File: config.mk
export PLATFORM = ihp-sg13g2
export DESIGN_NAME = mem_port_arbiter
export DESIGN_NICKNAME = d
export VERILOG_FILES = /design/src/rtl/CoreDefs.sv /design/src/rtl/mem_lane_gen.sv /design/src/rtl/mem_port_arbiter.sv
export SDC_FILE = /design/constraint.sdc
export NUM_CORES = 1
export LEC_CHECK = 0
export BUFFER_PORTS_ARGS = -buffer_cell sg13g2_buf_2
export CAP_MARGIN = 10
export CORE_MARGIN = 20
export CORE_UTILIZATION = 35
export CTS_CLUSTER_SIZE = 5
export DETAILED_ROUTE_END_ITERATION = 8
export HOLD_SLACK_MARGIN = 0.05
export MAX_ROUTING_LAYER = Metal4
export PLACE_DENSITY_LB_ADDON = 0.2
export REMOVE_ABC_BUFFERS = 1
export SLEW_MARGIN = 15
export SYNTH_ARGS = -nofsm -noshare
export SYNTH_HDL_FRONTEND = slang
export SYNTH_SLANG_ARGS = --single-unit
File: constraint.sdc
create_clock -name i_clock -period 1 [get_ports i_clock]
set_input_delay 0.1 -clock i_clock [delete_from_list [all_inputs] [get_ports i_clock]]
set_output_delay 0.1 -clock i_clock [all_outputs]
set_load 0.05 [all_outputs]
File: src/rtl/CoreDefs.sv
// Shared core types: data access sizes, byte masks, address types and the
// memory-port arbiter state encoding.
package CoreDefs;

  typedef enum logic [1:0] {
    ACC_BYTE  = 2'd0,
    ACC_HALF  = 2'd1,
    ACC_WORD  = 2'd2,
    ACC_DWORD = 2'd3
  } DataAccess;

  typedef logic [3:0]  ByteMask;
  typedef logic [31:0] DataAddr;
  typedef logic [31:0] InstAddr;

  typedef enum logic [1:0] {
    IDLE = 2'd0,
    INST = 2'd1,
    DATA = 2'd2,
    ERR  = 2'd3
  } MemArbState;

endpackage

File: src/rtl/mem_lane_gen.sv
// Combinational lane configuration for a data access: byte-lane mask,
// lane-replicated write data and misalignment flag on a 32-bit bus.
module mem_lane_gen
  import CoreDefs::*;
(
  input  DataAccess   access,
  input  logic [1:0]  addrLo,
  input  logic [31:0] wdata,
  output ByteMask     byteMask,
  output logic [31:0] wdataRep,
  output logic        misaligned
);

  always_comb begin
    byteMask   = '0;
    wdataRep   = wdata;
    misaligned = 1'b0;
    case (access)
      ACC_BYTE: begin
        byteMask = 4'b0001 << addrLo;
        wdataRep = {4{wdata[7:0]}};
      end
      ACC_HALF: begin
        byteMask   = 4'b0011 << addrLo;
        wdataRep   = {2{wdata[15:0]}};
        misaligned = addrLo[0];
      end
      ACC_WORD: begin
        byteMask   = 4'b1111;
        misaligned = (addrLo != 2'b00);
      end
      // A doubleword can never be served on a 32-bit port.
      default: misaligned = 1'b1;
    endcase
  end

endmodule

File: src/rtl/mem_port_arbiter.sv
// Shares the single memory port between instruction fetch and the LSU, one
// transaction at a time. Define MEM_ARB_FAIRNESS_EN to bound data bursts.
module mem_port_arbiter
  import CoreDefs::*;
#(
  parameter int DATA_WIDTH     = 32,
  parameter int ADDR_WIDTH     = 32,
  parameter int PC_WIDTH       = 32,
  parameter int MAX_DATA_BURST = 4
) (
  input  logic                  i_clock,
  input  logic                  i_reset,
  input  logic                  i_inst_req,
  input  logic [PC_WIDTH-1:0]   i_inst_addr,
  output logic                  o_inst_ack,
  output logic [31:0]           o_inst_data,
  input  logic                  i_data_req,
  input  logic                  i_data_we,
  input  logic [ADDR_WIDTH-1:0] i_data_addr,
  input  DataAccess             i_data_access,
  input  logic [DATA_WIDTH-1:0] i_data_wdata,
  output logic                  o_data_ack,
  output logic                  o_data_err,
  output logic [DATA_WIDTH-1:0] o_data_rdata,
  output logic                  o_mem_req,
  output logic                  o_mem_we,
  output logic [ADDR_WIDTH-1:0] o_mem_addr,
  output ByteMask               o_mem_be,
  output logic [DATA_WIDTH-1:0] o_mem_wdata,
  input  logic                  i_mem_ack,
  input  logic [DATA_WIDTH-1:0] i_mem_rdata
);

  MemArbState  state, stateNext;
  ByteMask     laneBe;
  logic [31:0] laneWdata;
  logic        laneMisaligned;
  logic        grantData, grantInst, forceInst;
  logic        unusedInstLo;

  mem_lane_gen uLaneGen (
    .access     (i_data_access),
    .addrLo     (i_data_addr[1:0]),
    .wdata      (i_data_wdata[31:0]),
    .byteMask   (laneBe),
    .wdataRep   (laneWdata),
    .misaligned (laneMisaligned)
  );

  // Fetches are always word-aligned; the low PC bits carry no information.
  assign unusedInstLo = ^i_inst_addr[1:0];

`ifdef MEM_ARB_FAIRNESS_EN
  localparam int CNT_W = $clog2(MAX_DATA_BURST + 1);
  logic [CNT_W-1:0] burstCnt;

  assign forceInst = i_inst_req && (burstCnt == CNT_W'(MAX_DATA_BURST));

  always_ff @(posedge i_clock or negedge i_reset) begin
    if (!i_reset) begin
      burstCnt <= '0;
    end else if (state == IDLE) begin
      if (grantInst || !i_inst_req) begin
        burstCnt <= '0;
      end else if (grantData && (burstCnt != CNT_W'(MAX_DATA_BURST))) begin
        burstCnt <= burstCnt + 1'b1;
      end
    end
  end
`else
  logic [31:0] unusedBurst;
  assign unusedBurst = 32'(MAX_DATA_BURST);
  assign forceInst   = 1'b0;
`endif

  assign grantData = (state == IDLE) && i_data_req && !forceInst;
  assign grantInst = (state == IDLE) && i_inst_req && !grantData;

  always_ff @(posedge i_clock or negedge i_reset) begin
    if (!i_reset) begin
      state <= IDLE;
    end else begin
      state <= stateNext;
    end
  end

  always_comb begin
    stateNext = state;
    case (state)
      IDLE: begin
        if (grantData) begin
          stateNext = laneMisaligned ? ERR : DATA;
        end else if (grantInst) begin
          stateNext = INST;
        end
      end
      INST, DATA: if (i_mem_ack) stateNext = IDLE;
      default:    stateNext = IDLE;
    endcase
  end

  // Transaction fields are captured once at grant and held until the next grant.
  always_ff @(posedge i_clock or negedge i_reset) begin
    if (!i_reset) begin
      o_mem_addr  <= '0;
      o_mem_we    <= 1'b0;
      o_mem_be    <= '0;
      o_mem_wdata <= '0;
    end else if (grantData && !laneMisaligned) begin
      o_mem_addr  <= {i_data_addr[ADDR_WIDTH-1:2], 2'b00};
      o_mem_we    <= i_data_we;
      o_mem_be    <= laneBe;
      o_mem_wdata <= laneWdata;
    end else if (grantInst) begin
      o_mem_addr  <= {i_inst_addr[ADDR_WIDTH-1:2], 2'b00};
      o_mem_we    <= 1'b0;
      o_mem_be    <= 4'b1111;
      o_mem_wdata <= '0;
    end
  end

  assign o_mem_req    = (state == INST) || (state == DATA);
  assign o_inst_ack   = (state == INST) && i_mem_ack;
  assign o_data_ack   = ((state == DATA) && i_mem_ack) || (state == ERR);
  assign o_data_err   = (state == ERR);
  assign o_inst_data  = o_inst_ack ? i_mem_rdata : '0;
  assign o_data_rdata = ((state == DATA) && i_mem_ack) ? i_mem_rdata : '0;

endmodule

# ---- Word level (Yosys, flattened, before mapping)
# Index checks and enable logic that the tools add are counted.
dict set report op_classes {
  n_reduce_logical 16
  n_shift 2
  muxes 18
  eq_ne 7
}
# operator count
set op_table {}
lappend op_table {{$mux 32} 6}
lappend op_table {{$pmux 32 s2} 1}
lappend op_table {{$pmux 4 s3} 1}
lappend op_table {{$mux 4} 2}
lappend op_table {{$eq 2x2->1 const B} 3}
lappend op_table {{$logic_and 1x1->1} 6}
lappend op_table {{$mux 2} 3}
lappend op_table {{$eq 2x1->1 const B} 2}
lappend op_table {{$logic_not 2->1} 2}
lappend op_table {{$pmux 2 s2} 1}
lappend op_table {{$reduce_bool 2->1} 2}
lappend op_table {{$shl 1x2->4 const A} 1}
lappend op_table {{$shl 2x2->4 const A} 1}
lappend op_table {{$mux 1} 3}
lappend op_table {{$ne 3x2->1 const B} 1}
lappend op_table {{$pmux 1 s3} 1}
lappend op_table {{$logic_not 1->1} 2}
lappend op_table {{$logic_or 1x1->1} 2}
lappend op_table {{$ne 2x2->1 const B} 1}
lappend op_table {{$reduce_and 2->1} 1}
lappend op_table {{$reduce_or 2->1} 1}
dict set report totals {
  regBits 71
  input_bits 136
}

# ---- Logic depth before layout (Yosys ltp)
# Gate-level depths: netlist (run 1).
dict set report depth {
  word_depth 7
  ltp_mapped 8
}

# ---- Cells and area by module
# From an unflattened synthesis (run 1), not the netlist that was laid out.
dict set report unflattened {
  hier_cells 501
  area_unflattened_um2 7388.0
}
# module cells_per_inst instances area_per_inst_um2
set by_module_without_submodules {}
lappend by_module_without_submodules {mem_port_arbiter 422 1 6537.1}
lappend by_module_without_submodules {mem_lane_gen 79 1 850.9}

# ---- Least setup slack after synthesis (run 1)
# No wires, ideal clock.
dict set report synth_path {
  path_kind {register -> output}
  from {register state[0]}
  to {output o_inst_data[22]}
  t_required_ns 0.900
  slack_ns -0.101
  path_stages_with_launch 7
  arrival_time_ns 1.001
  path_cell_list {dfrbpq_1 > buf_4 > nor2b_1 > and2_1 > buf_1 > buf_2 > and2_1}
}
dict set report synth_between {
  elab_chain_cells 3
}
# item line
set synth_lines {}
lappend synth_lines {{from (decl)} mem_port_arbiter.sv:34} ;# MemArbState state, stateNext;
lappend synth_lines {{from (signal assigned)} mem_port_arbiter.sv:83} ;# state <= stateNext;
lappend synth_lines {{$eq 2x1->1} mem_port_arbiter.sv:123} ;# assign o_inst_ack = (state == INST) && i_mem_ack;
lappend synth_lines {{$logic_and 1x1->1} mem_port_arbiter.sv:123}
lappend synth_lines {{named net o_inst_ack} mem_port_arbiter.sv:15} ;# output logic o_inst_ack,
lappend synth_lines {{$mux 32} mem_port_arbiter.sv:126} ;# assign o_inst_data = o_inst_ack ? i_mem_rdata : '0;
lappend synth_lines {{to (decl)} mem_port_arbiter.sv:16} ;# output logic [31:0] o_inst_data,
# The timed path passes the listed nets, and every way through them passes these cells.

# ---- Worst setup path in the final report (run 1)
dict set report layout_path {
  from {register state[1]}
  to {output o_inst_data[0]}
}
dict set report layout_between {
  elab_chain_cells 3
}
# item line
set layout_lines {}
lappend layout_lines {{$eq 2x1->1} mem_port_arbiter.sv:123}
lappend layout_lines {{$logic_and 1x1->1} mem_port_arbiter.sv:123}
lappend layout_lines {{$mux 32} mem_port_arbiter.sv:126}
# Every way passes these cells.

==> qor.yml, run 1 <==
post-place-cells: 688
synth-warning-count: 1
drt-vias-per-instance: 5.259
final_core_util_pct: 67.48
synthXorXnorAreaFrac_pct: 0.1973
routed-wl-metal4_um: 908
drtIter0Drc: 243
r2r_slack_ns: -0.17
antenna_found_initial: 0
grt_max_degree: 17
status: "finished with violations"
die-height_um: 185.0
synth-compound-area-share_pct: 3.574
cp-start-kind: "flop"
synthMuxAreaShare_pct: 26.88
dieArea_sq_mm: 0.03422
peakVddDrop_mv: 29.87
maxSlewHeadroom_pct: 90.60
hold_ws_ns: 0.08587
stdcell_count: 780
worst_pin_slew_ns: 0.2357
synth.distinct_cells: 26
wl_metal3_um: 9968
synth_cells: 383
period_needed_ns: 1.256
drv_slew: 0
syn_avg_cell_area_sq_um: 19.21
start_util_pct: 36.41
hold_viol_final: 0
dieWidth_um: 185.0
leakage_uw: 0.6039
antennaDiodeCount: 0
fp.coreArea_sq_mm: 0.02021
ys_seq_elements: 69
fin_crit_sh_pct: 125.6
drv_fanout: 1
io_pins: 273
routed_wl_um: 25580
rsz0062_at_grt: "yes"
rr_worst_depth: 9
grt_pass1_wl_um: 34320
dp_hpwl_um: 19060
ctsRootBufferMaster: "buf_8"
tritoncts.num_buffers: 17
synth_comb_area_leader: "multiplexers"
wl_metal2_um: 14700
final_net_count: 907
nWellTaps: 0
vias: 4102
cap_violations: 0
rows: 37
drive_gt1_share_pct: 48.33
wl_per_cell_um: 32.79
syn_area_sq_mm: 0.007357
crit_type: "flop to output port"
r2r-start: "state[1]"
crit_fanout: 8
routabilityCongestion: 0.7078
max_freq_mhz: 796.2
p_per_area_mw_per_mm2: 1311
grt_pass1_vias: 4299
cts-htree-levels: 4
setup_viol: 136
cts.sinks: 69
end_kind: "output port"
overflow: 0
r2r-end: "o_mem_addr[5]"
clock_latency_ns: 0.29
fin_ws_ns: -0.2560
skew_ns: 0.003922
min_path_type: "input pin to async pin"
cts_buffer_depth: 2
cp.required_ns: 0.90
ant_nets: 0
path_clk_slew_ns: 0.03
total_power_uw: 17880
cts_tree: "done"
synth_seq_area_share_pct: 45.94
grt.total_usage_pct: 12.85
io_buffer_count: 268
drtPass1Iterations: 4
area_delta_synth_final_pct: 85.33
drc: 0
yosys.area_share.simple_pct: 16.99
worstPathArrival_ns: 1.16
violations: "fanout limit, setup timing"
## worst max path at each step
| stage | end | from | cells past startpoint |
|---|---|---|---|
| global placement | o_mem_wdata[3] | i_data_access[0] | 7 |
| global route | o_inst_data[21] | state[1] | 6 |
| finish | o_inst_data[0] | state[1] | 7 |
| CTS | o_inst_data[29] | state[1] | 6 |
| floorplan | o_mem_addr[10] | state[1] | 3 |
| detailed placement | o_mem_wdata[3] | i_data_access[0] | 7 |
## cell type report
type / instances / area [sq um]
Timing Repair Buffer: 403 / 5853
Multi-Input combinational cell: 276 / 3563
Tie cell: 2 / 14.52
Fill cell: 850 / 6572
Clock inverter: 11 / 59.88
Clock buffer: 17 / 749.3
Sequential cell: 69 / 3384
Inverter: 2 / 10.89
## power breakdown
group          switching, uW  total (uW)  internal (uW)
clock                   1000        3430           2420
combinational           4540        8580           4030
sequential               401        5880           5470
## cell usage after synthesis
| cell type | count | area, sq um |
|---|---|---|
| and2_1 | 99 | 898.1 |
| and4_1 | 1 | 14.52 |
| nor2b_1 | 13 | 117.9 |
| o21ai_1 | 14 | 127.0 |
| or2_1 | 1 | 9.072 |
| a21o_1 | 1 | 12.70 |
| nand2b_1 | 3 | 27.22 |
| nand4_1 | 1 | 10.89 |
| mux2_1 | 109 | 1978 |
| buf_2 | 7 | 63.50 |
| nor3_2 | 1 | 16.33 |
| buf_1 | 11 | 79.83 |
| a21oi_1 | 10 | 90.72 |
| buf_4 | 10 | 145.2 |
| a22oi_1 | 3 | 32.55 |
| xor2_1 | 1 | 14.52 |
| nand2_1 | 10 | 72.58 |
| and3_1 | 1 | 12.70 |
| nand3_1 | 2 | 18.14 |
| inv_1 | 2 | 10.89 |
| buf_8 | 7 | 165.1 |
| tielo | 1 | 7.258 |
| dfrbpq_1 | 69 | 3380 |
| nand3b_1 | 1 | 12.70 |
| nor2_2 | 1 | 10.89 |
| nor2_1 | 4 | 29.03 |
## timing repair
action / CTS / global route
hold buffers: 41 / 0
gates resized for setup: 151 / 80
hold endpoints to repair: 40 / 0
setup endpoints to repair: 133 / 136
pin swaps: 44 / 23
setup buffers: 16 / 12
## through the flow
step	setup slack [ns]	area, sq um	TNS [ns]
floorplan	-1.860	6911	-133.77
global placement	-0.09582	10170	-4.438
detailed placement	-0.1798	10170	-10.98
CTS	-0.2417	12840	-19.96
global route	-0.3349	13640	-31.90
finish	-0.2560	13640	-22.12
## layout by cell type (no fill, tap or decap)
cell           synthesis  layout
inv_1                  2      13
dfrbpq_1              69      67
nor2b_1               13      12
buf_16                 0      34
nand3_1                2       2
o21ai_1               14      14
a22oi_1                3       3
and2_1                99      77
dfrbpq_2               0       2
nand2b_1               3       3
mux2_1               109     109
a21oi_1               10       9
tielo                  1       2
and4_2                 0       1
buf_8                  7      87
or2_1                  1       1
xor2_1                 1       1
and2_2                 0      22
nand2_1               10       9
a21o_1                 1       1
buf_1                 11      34
dlygate4sd3_1          0      41
nand2_2                0       1
buf_2                  7     213
nor2b_2                0       1
and3_2                 0       1
nand4_1                1       1
nor2_2                 1       2
nor3_2                 1       1
nand3b_1               1       1
a21oi_2                0       1
buf_4                 10      11
nor2_1                 4       3
## worst max-delay path: stages (launching register included)
cell and delay, ns:
dfrbpq_2 0.19, buf_8 0.08, nor2b_2 0.05, and2_2 0.17, buf_8 0.11, buf_16 0.07, and2_2 0.11, buf_8 0.09
## state kept, by name, indices dropped and copies added (netlist names)
register,flops
o_mem_wdata,32
o_mem_addr,30
o_mem_be,4
state,2
o_mem_we,1
## kinds of logic after synthesis
group	count (synthesis)
XOR/XNOR	1
other	1
flip-flops	69
AO/OA/AOI/OAI	28
buffers and inverters	37
AND/OR/NAND/NOR	138
multiplexers	109
## per-layer routing
layer | up-vias | global-route usage [%] | share of wire (%)
Metal4 | 0 | 0.1721 | 3.6
Metal2 | 1894 | 25.23 | 57
Metal1 | 2131 | - | -
Metal3 | 77 | 13.08 | 39
Metal5 | - | - | 0
Note: power is estimated with default switching activity, not from simulation.
==> inputs of run 2 (changes only) <==
Settings changed: SYNTH_HIERARCHICAL set to 1.
==> run 2 against run 1 <==
Net effect: the flow still finishes with violations (fanout limit, setup timing); routed wire length rose by 13%; clock-buffer cell count did not move; via count rose by 24%; die area rose by 0.33%; first-iteration DRC count rose by 35%; design area rose by 1.0%; total power fell by 3.0%; sequential cell count did not move; critical path type unchanged; critical endpoint is now o_inst_data[11]; largest cell class unchanged; largest power group unchanged; highest routed layer unchanged.
==> qor.yml, run 2 <==
status: "finished with violations"
violations: "fanout limit, setup timing"
end_kind: "output port"
area_delta_synth_final_pct: 86.47
synth-warning-count: 4  # +3
hold_path.startpoint: "i_data_wdata[29]"
grt_max_degree: 17  # unchanged
skew_ns: 0.008125  # +0.004203 ns
min_path_type: "input pin to flop"
peakVddDrop_mv: 10.00  # -67%
tritoncts.num_buffers: 17  # unchanged
final_net_count: 1050  # +16%
grt_pass1_wl_um: 40740  # +19%
die-height_um: 185.3  # +0.16%
routabilityCongestion: 0.6882  # -2.8%
overflow: 0  # unchanged
io_buffer_count: 268  # unchanged
p_comb_share_pct: 46.8  # -1.2 points
io_pins: 273  # unchanged
post-place-cells: 809  # +18%
hold_viol_final: 0  # unchanged
yosys-top-cells-area: "dfrbpq_1, and2_1, inv_1"
dp_slack_ns: -0.1151  # +0.06470 ns
rr_worst_depth: 6  # -3
slowest_delay_ns: 0.20  # about the same
crit_path_frequent_cell: "buf_8"
top_register: "o_mem_wdata"
dpl-instance-area_sq_mm: 0.01026  # +0.86%
cts-htree-levels: 4  # unchanged
dieArea_sq_mm: 0.03433  # +0.33%
maxSlewHeadroom_pct: 88.39  # -2.2 points
drt-vias-per-instance: 5.523  # +5.0%
design_area_sq_mm: 0.01378  # +1.0%
cts_buffer_depth: 2  # unchanged
cts.sinks: 69  # unchanged
drc: 0  # unchanged
antenna_found_initial: 0  # unchanged
rows: 37  # unchanged
p_per_area_mw_per_mm2: 1258  # -4.0%
synth.distinct_cells: 26  # unchanged
ctsRootBufferMaster: "buf_8"
syn_area_sq_mm: 0.007388  # +0.42%
path_cells: "nor2b_2, and2_2, buf_8, and2_1, buf_8"
crit_fanout: 8  # unchanged
drtPass1Iterations: 4  # unchanged
largest_register_ffs: 32  # unchanged
r2r_slack_ns: -0.08  # +0.09 ns
yosys-top-cells-count: "inv_1, and2_1, dfrbpq_1"
cp_slowest_cell: "dfrbpq_2"
clock_latency_ns: 0.30  # about the same
grt_pass1_vias: 5311  # +24%
final_cell_mix: "buf_2, inv_1, buf_8"
leakage_uw: 0.5859  # -3.0%
switching_share_pct: 35.90  # +2.6 points
yosysMostFrequentCell: "inv_1"
setup_viol: 125  # -8.1%
worst_pin_slew_ns: 0.2911  # +0.05544 ns
fin_ws_ns: -0.2517  # +0.004284 ns
max_freq_mhz: 798.9  # +0.34%
nWellTaps: 0  # unchanged
drive_gt1_share_pct: 42.69  # -5.6 points
ys_seq_elements: 69  # unchanged
reg_top3: "o_mem_wdata x32, o_mem_addr x30, o_mem_be x4"
worstPathArrival_ns: 1.15  # about the same
r2r-end: "o_mem_addr[29]"
hold_depth: 5
drtIter0Drc: 328  # +35%
fin_crit_sh_pct: 125.2  # -0.43 points
fp.coreArea_sq_mm: 0.02027  # +0.33%
total_power_uw: 17330  # -3.0%
cts_tree: "done"
ant_nets: 0  # unchanged
antennaDiodeCount: 0  # unchanged
grt.total_usage_pct: 15.02  # +2.2 points
layout_commonest_cell: "buf_2"
cp.required_ns: 0.90  # about the same
share_seq_of_total_power_pct: 33.3  # +0.4 points
drv_fanout: 1  # unchanged
vias: 5098  # +24%
stdcell_count: 923  # +18%
p_sw_uw: 6223  # +4.6%
crit_type: "flop to output port"
synth_top_cell_by_area: "dfrbpq_1"
synth.top_cell.area_share_pct: 45.75  # -0.19 points
start_util_pct: 36.44  # about the same
routed_wl_um: 28850  # +13%
dieWidth_um: 185.3  # +0.16%
r2r-start: "state[1]"
wl_per_cell_um: 31.26  # -4.7%
clkPwrFrac_pct: 19.8  # +0.6 points
syn_avg_cell_area_sq_um: 14.75  # -23%
period_needed_ns: 1.252  # -0.004284 ns
synth_cells: 501  # +31%
synth_flop_cell: "dfrbpq_1"
min_to: "o_mem_wdata[29]"
synth_seq_area_share_pct: 45.75  # -0.19 points
dp_hpwl_um: 19850  # +4.2%
cap_violations: 0  # unchanged
power.internal_uw: 11110  # -6.9%
drv_slew: 0  # unchanged
rsz0062_at_grt: "yes"
cp-start-kind: "flop"
path_clk_slew_ns: 0.03  # about the same
[run 2: final cells by class]
cell class                      count  area (sq um)
Timing Repair Buffer              442          6058
Clock buffer                       17         749.3
Sequential cell                    69          3384
Clock inverter                     11         59.88
Tie cell                            2         14.52
Inverter                          105         573.4
Fill cell                         912          6497
Multi-Input combinational cell    277          2938
[run 2: critical path: cells and delay by family (launching register included)]
family        cells  cell delay, ns
flops             1            0.20
simple gates      3            0.43
buf+inv           2            0.22
[run 2: worst max path at each step]
stage                              start               to  slack [ns]  cells past startpoint
final                           state[0]  o_inst_data[11]       -0.25                      5
after global routing            state[0]  o_inst_data[22]       -0.32                      5
after CTS                       state[1]  o_data_rdata[5]       -0.23                      5
after detailed placement  i_data_addr[0]   o_mem_addr[27]       -0.12                      8
after global placement    i_data_addr[0]    o_mem_addr[4]       -0.06                      8
after floorplan               i_data_req   o_mem_wdata[0]       -0.37                      3
[run 2: logic make-up after synthesis]
group                  after synthesis  synth area share, %
other                                1              0.09823
buffers and inverters              154                15.84
DFF                                 69                45.75
muxes                               16                3.929
and+or+nand+nor                    165                20.11
AOI/OAI and AO/OA                   96                14.27
[run 2: per-stage QoR]
step	setup TNS (ns)	utilization (%)	hold WS (ns)
2_1_floorplan	-34.05	-	0.1970
3_3_place_gp	-2.387	50.61	0.2760
3_5_place_dp	-4.272	50.61	0.2773
4_1_cts	-14.23	66.85	0.05112
5_1_grt	-23.23	67.95	0.06837
6_report	-17.09	67.95	0.07110
[run 2: what timing repair did]
action                     4_1_cts  5_1_grt
pin swaps                       66        5
setup buffers                   11        5
hold endpoints to repair        43        1
hold buffers                    72        1
resized for setup              169       50
setup endpoints to repair       83      130
[run 2: metal layers]
metal   wire length [um]  vias up  GRT usage (%)  share of wire, %
Metal5                 0        -              -                 0
Metal4              1689        0          1.493               5.9
Metal1                 -     2516              -                 -
Metal3             11800      192          15.40                41
Metal2             15360     2390          28.05                53
[run 2: power by group through the flow]
stage	Combinational, uW	Clock, uW	Sequential, uW
after floorplan	2060	0	7580
after global placement	6580	0	5770
after detailed placement	6650	0	5790
after CTS	7780	3480	5770
after global routing	8540	3630	5870
final	8120	3440	5780
==> inputs of run 3 (changes only) <==
Settings changed: SKIP_CTS_REPAIR_TIMING set to 1.
==> run 3 against run 2 <==
Net effect: the run still ends with fanout limit, setup timing unresolved; global-route usage down 2.7 points; combinational power down 3.6%; design area down 1.7%; setup slack worse by 0.033 ns; sequential share of layout area up 0.43 points; highest routed layer unchanged.
==> qor.yml, run 3 (synthesis results as in run 2) <==
status: "finished with violations"
violations: "fanout limit, setup timing"
tritoncts.num_buffers: 17  # unchanged
design_area_sq_mm: 0.01354  # -1.7%
maxSlewHeadroom_pct: 88.24  # -0.15 points
dpl-instance-area_sq_mm: 0.01026  # unchanged
dieArea_sq_mm: 0.03433  # unchanged
cap_violations: 0  # unchanged
min_path_type: "input pin to async pin"
cts_buffer_depth: 2  # unchanged
reg_top3: "o_mem_wdata x32, o_mem_addr x30, o_mem_be x4"
nWellTaps: 0  # unchanged
grt_max_degree: 17  # unchanged
dp_hpwl_um: 19850  # unchanged
max_freq_mhz: 778.3  # -2.6%
fp.coreArea_sq_mm: 0.02027  # unchanged
wl_metal2_um: 14840  # -3.4%
drive_gt1_share_pct: 38.62  # -4.1 points
fin_crit_sh_pct: 128.5  # +3.3 points
antennaDiodeCount: 0  # unchanged
drt-vias-per-instance: 5.520  # about the same
worstPathArrival_ns: 1.18  # +0.03 ns
slowest_delay_ns: 0.21  # about the same
drv_fanout: 1  # unchanged
wl_metal3_um: 11520  # -2.4%
cpLargestDelayFamily: "simple AND/OR/NAND/NOR gates"
routed_wl_um: 28140  # -2.5%
crit_fanout: 7  # -1
drtIter0Drc: 330  # +0.61%
final_cell_mix: "buf_2, inv_1, buf_8"
worst-path-buf-inv: 2  # unchanged
path_cells: "nor2b_2, and2_2, buf_8, and2_1, buf_8"
finalSetupTns_ns: -15.44  # +1.643 ns
crit_type: "flop to output port"
io_pins: 273  # unchanged
skew_ns: 0.008771  # +0.0006466 ns
cp.required_ns: 0.90  # about the same
vias: 5045  # -1.0%
routabilityCongestion: 0.6882  # unchanged
p_per_area_mw_per_mm2: 1258  # about the same
die-height_um: 185.3  # unchanged
drc: 0  # unchanged
grt.total_usage_pct: 12.31  # -2.7 points
crit_path_frequent_cell: "buf_8"
path_clk_slew_ns: 0.03  # about the same
area_delta_synth_final_pct: 83.25
antenna_found_initial: 0  # unchanged
largest_register_ffs: 32  # unchanged
drv_slew: 0  # unchanged
drtPass1Iterations: 4  # unchanged
ant_nets: 0  # unchanged
fin_ws_ns: -0.2849  # -0.03322 ns
routed-wl-metal4_um: 1782  # +5.5%
clock_latency_ns: 0.30  # about the same
grt_pass1_wl_um: 33860  # -17%
period_needed_ns: 1.285  # +0.03322 ns
worst_pin_slew_ns: 0.2948  # +0.003705 ns
setup_viol: 66  # -47%
cts-htree-levels: 4  # unchanged
ctsRootBufferMaster: "buf_8"
top_register: "o_mem_wdata"
rsz0062_at_grt: "yes"
total_power_uw: 17030  # -1.7%
layout_commonest_cell: "buf_2"
io_buffer_count: 268  # unchanged
peakVddDrop_mv: 10.63  # +6.3%
start_util_pct: 36.44  # unchanged
cts_tree: "done"
wl_per_cell_um: 30.79  # -1.5%
hold_viol_final: 0  # unchanged
overflow: 0  # unchanged
cp_slowest_cell: "dfrbpq_2"
dieWidth_um: 185.3  # unchanged
cts.sinks: 69  # unchanged
end_kind: "output port"
final.fill_count: 961  # +5.4%
cp-start-kind: "flop"
grt_pass1_vias: 4714  # -11%
final_net_count: 1041  # -0.86%
leakage_uw: 0.5878  # +0.32%
rows: 37  # unchanged
-- run 3: changes by cell type in the layout (fill, tap and decap cells not counted), sizes merged --
cell,delta
buf,-8
dlygate4sd3,-1
-- run 3: final cells by class --
type | count | area, sq um | area share (%)
Inverter | 105 | 573.4 | 4.235
Timing Repair Buffer | 433 | 5893 | 43.53
Clock inverter | 11 | 59.88 | 0.4422
Clock buffer | 17 | 749.3 | 5.535
Sequential cell | 69 | 3384 | 24.99
Tie cell | 2 | 14.52 | 0.1072
Multi-Input combinational cell | 277 | 2865 | 21.16
-- run 3: final timing paths --
path,endpoint,depth (start not counted),startpoint,slack [ns]
worst max-delay path,o_inst_data[9],5,state[0],-0.28
worst min-delay path,o_mem_wdata[27],1,i_reset,0.05
worst max register to register,o_mem_addr[18],5,state[0],0
worst min register to register,o_mem_be[0],2,o_mem_be[0],0.29
max in group asynchronous,o_mem_addr[28],3,i_reset,0.56
min in group i_clock,o_mem_wdata[29],5,i_data_wdata[29],0.07
-- run 3: stage by stage --
stage	instances	setup slack, ns	hold slack, ns	util, %
2_1_floorplan	453	-0.3708	0.1970	-
3_3_place_gp	809	-0.06378	0.2760	50.61
3_5_place_dp	809	-0.1151	0.2773	50.61
4_1_cts	837	-0.3733	-0.03934	54.60
5_1_grt	914	-0.3426	0.05048	66.78
6_report	914	-0.2849	0.05498	66.78
-- run 3: layer usage --
layer   GRT usage [%]  vias up  part of all wire, %
Metal4         0.3038        0                  6.3
Metal5              -        -                    0
Metal2          22.18     2347                   53
Metal1              -     2487                    -
Metal3          13.96      211                   41
-- run 3: power by group --
part	switching (uW)	internal [uW]	total (uW)
clock	1010	2420	3430
combinational	4710	3120	7830
sequential	413	5360	5770
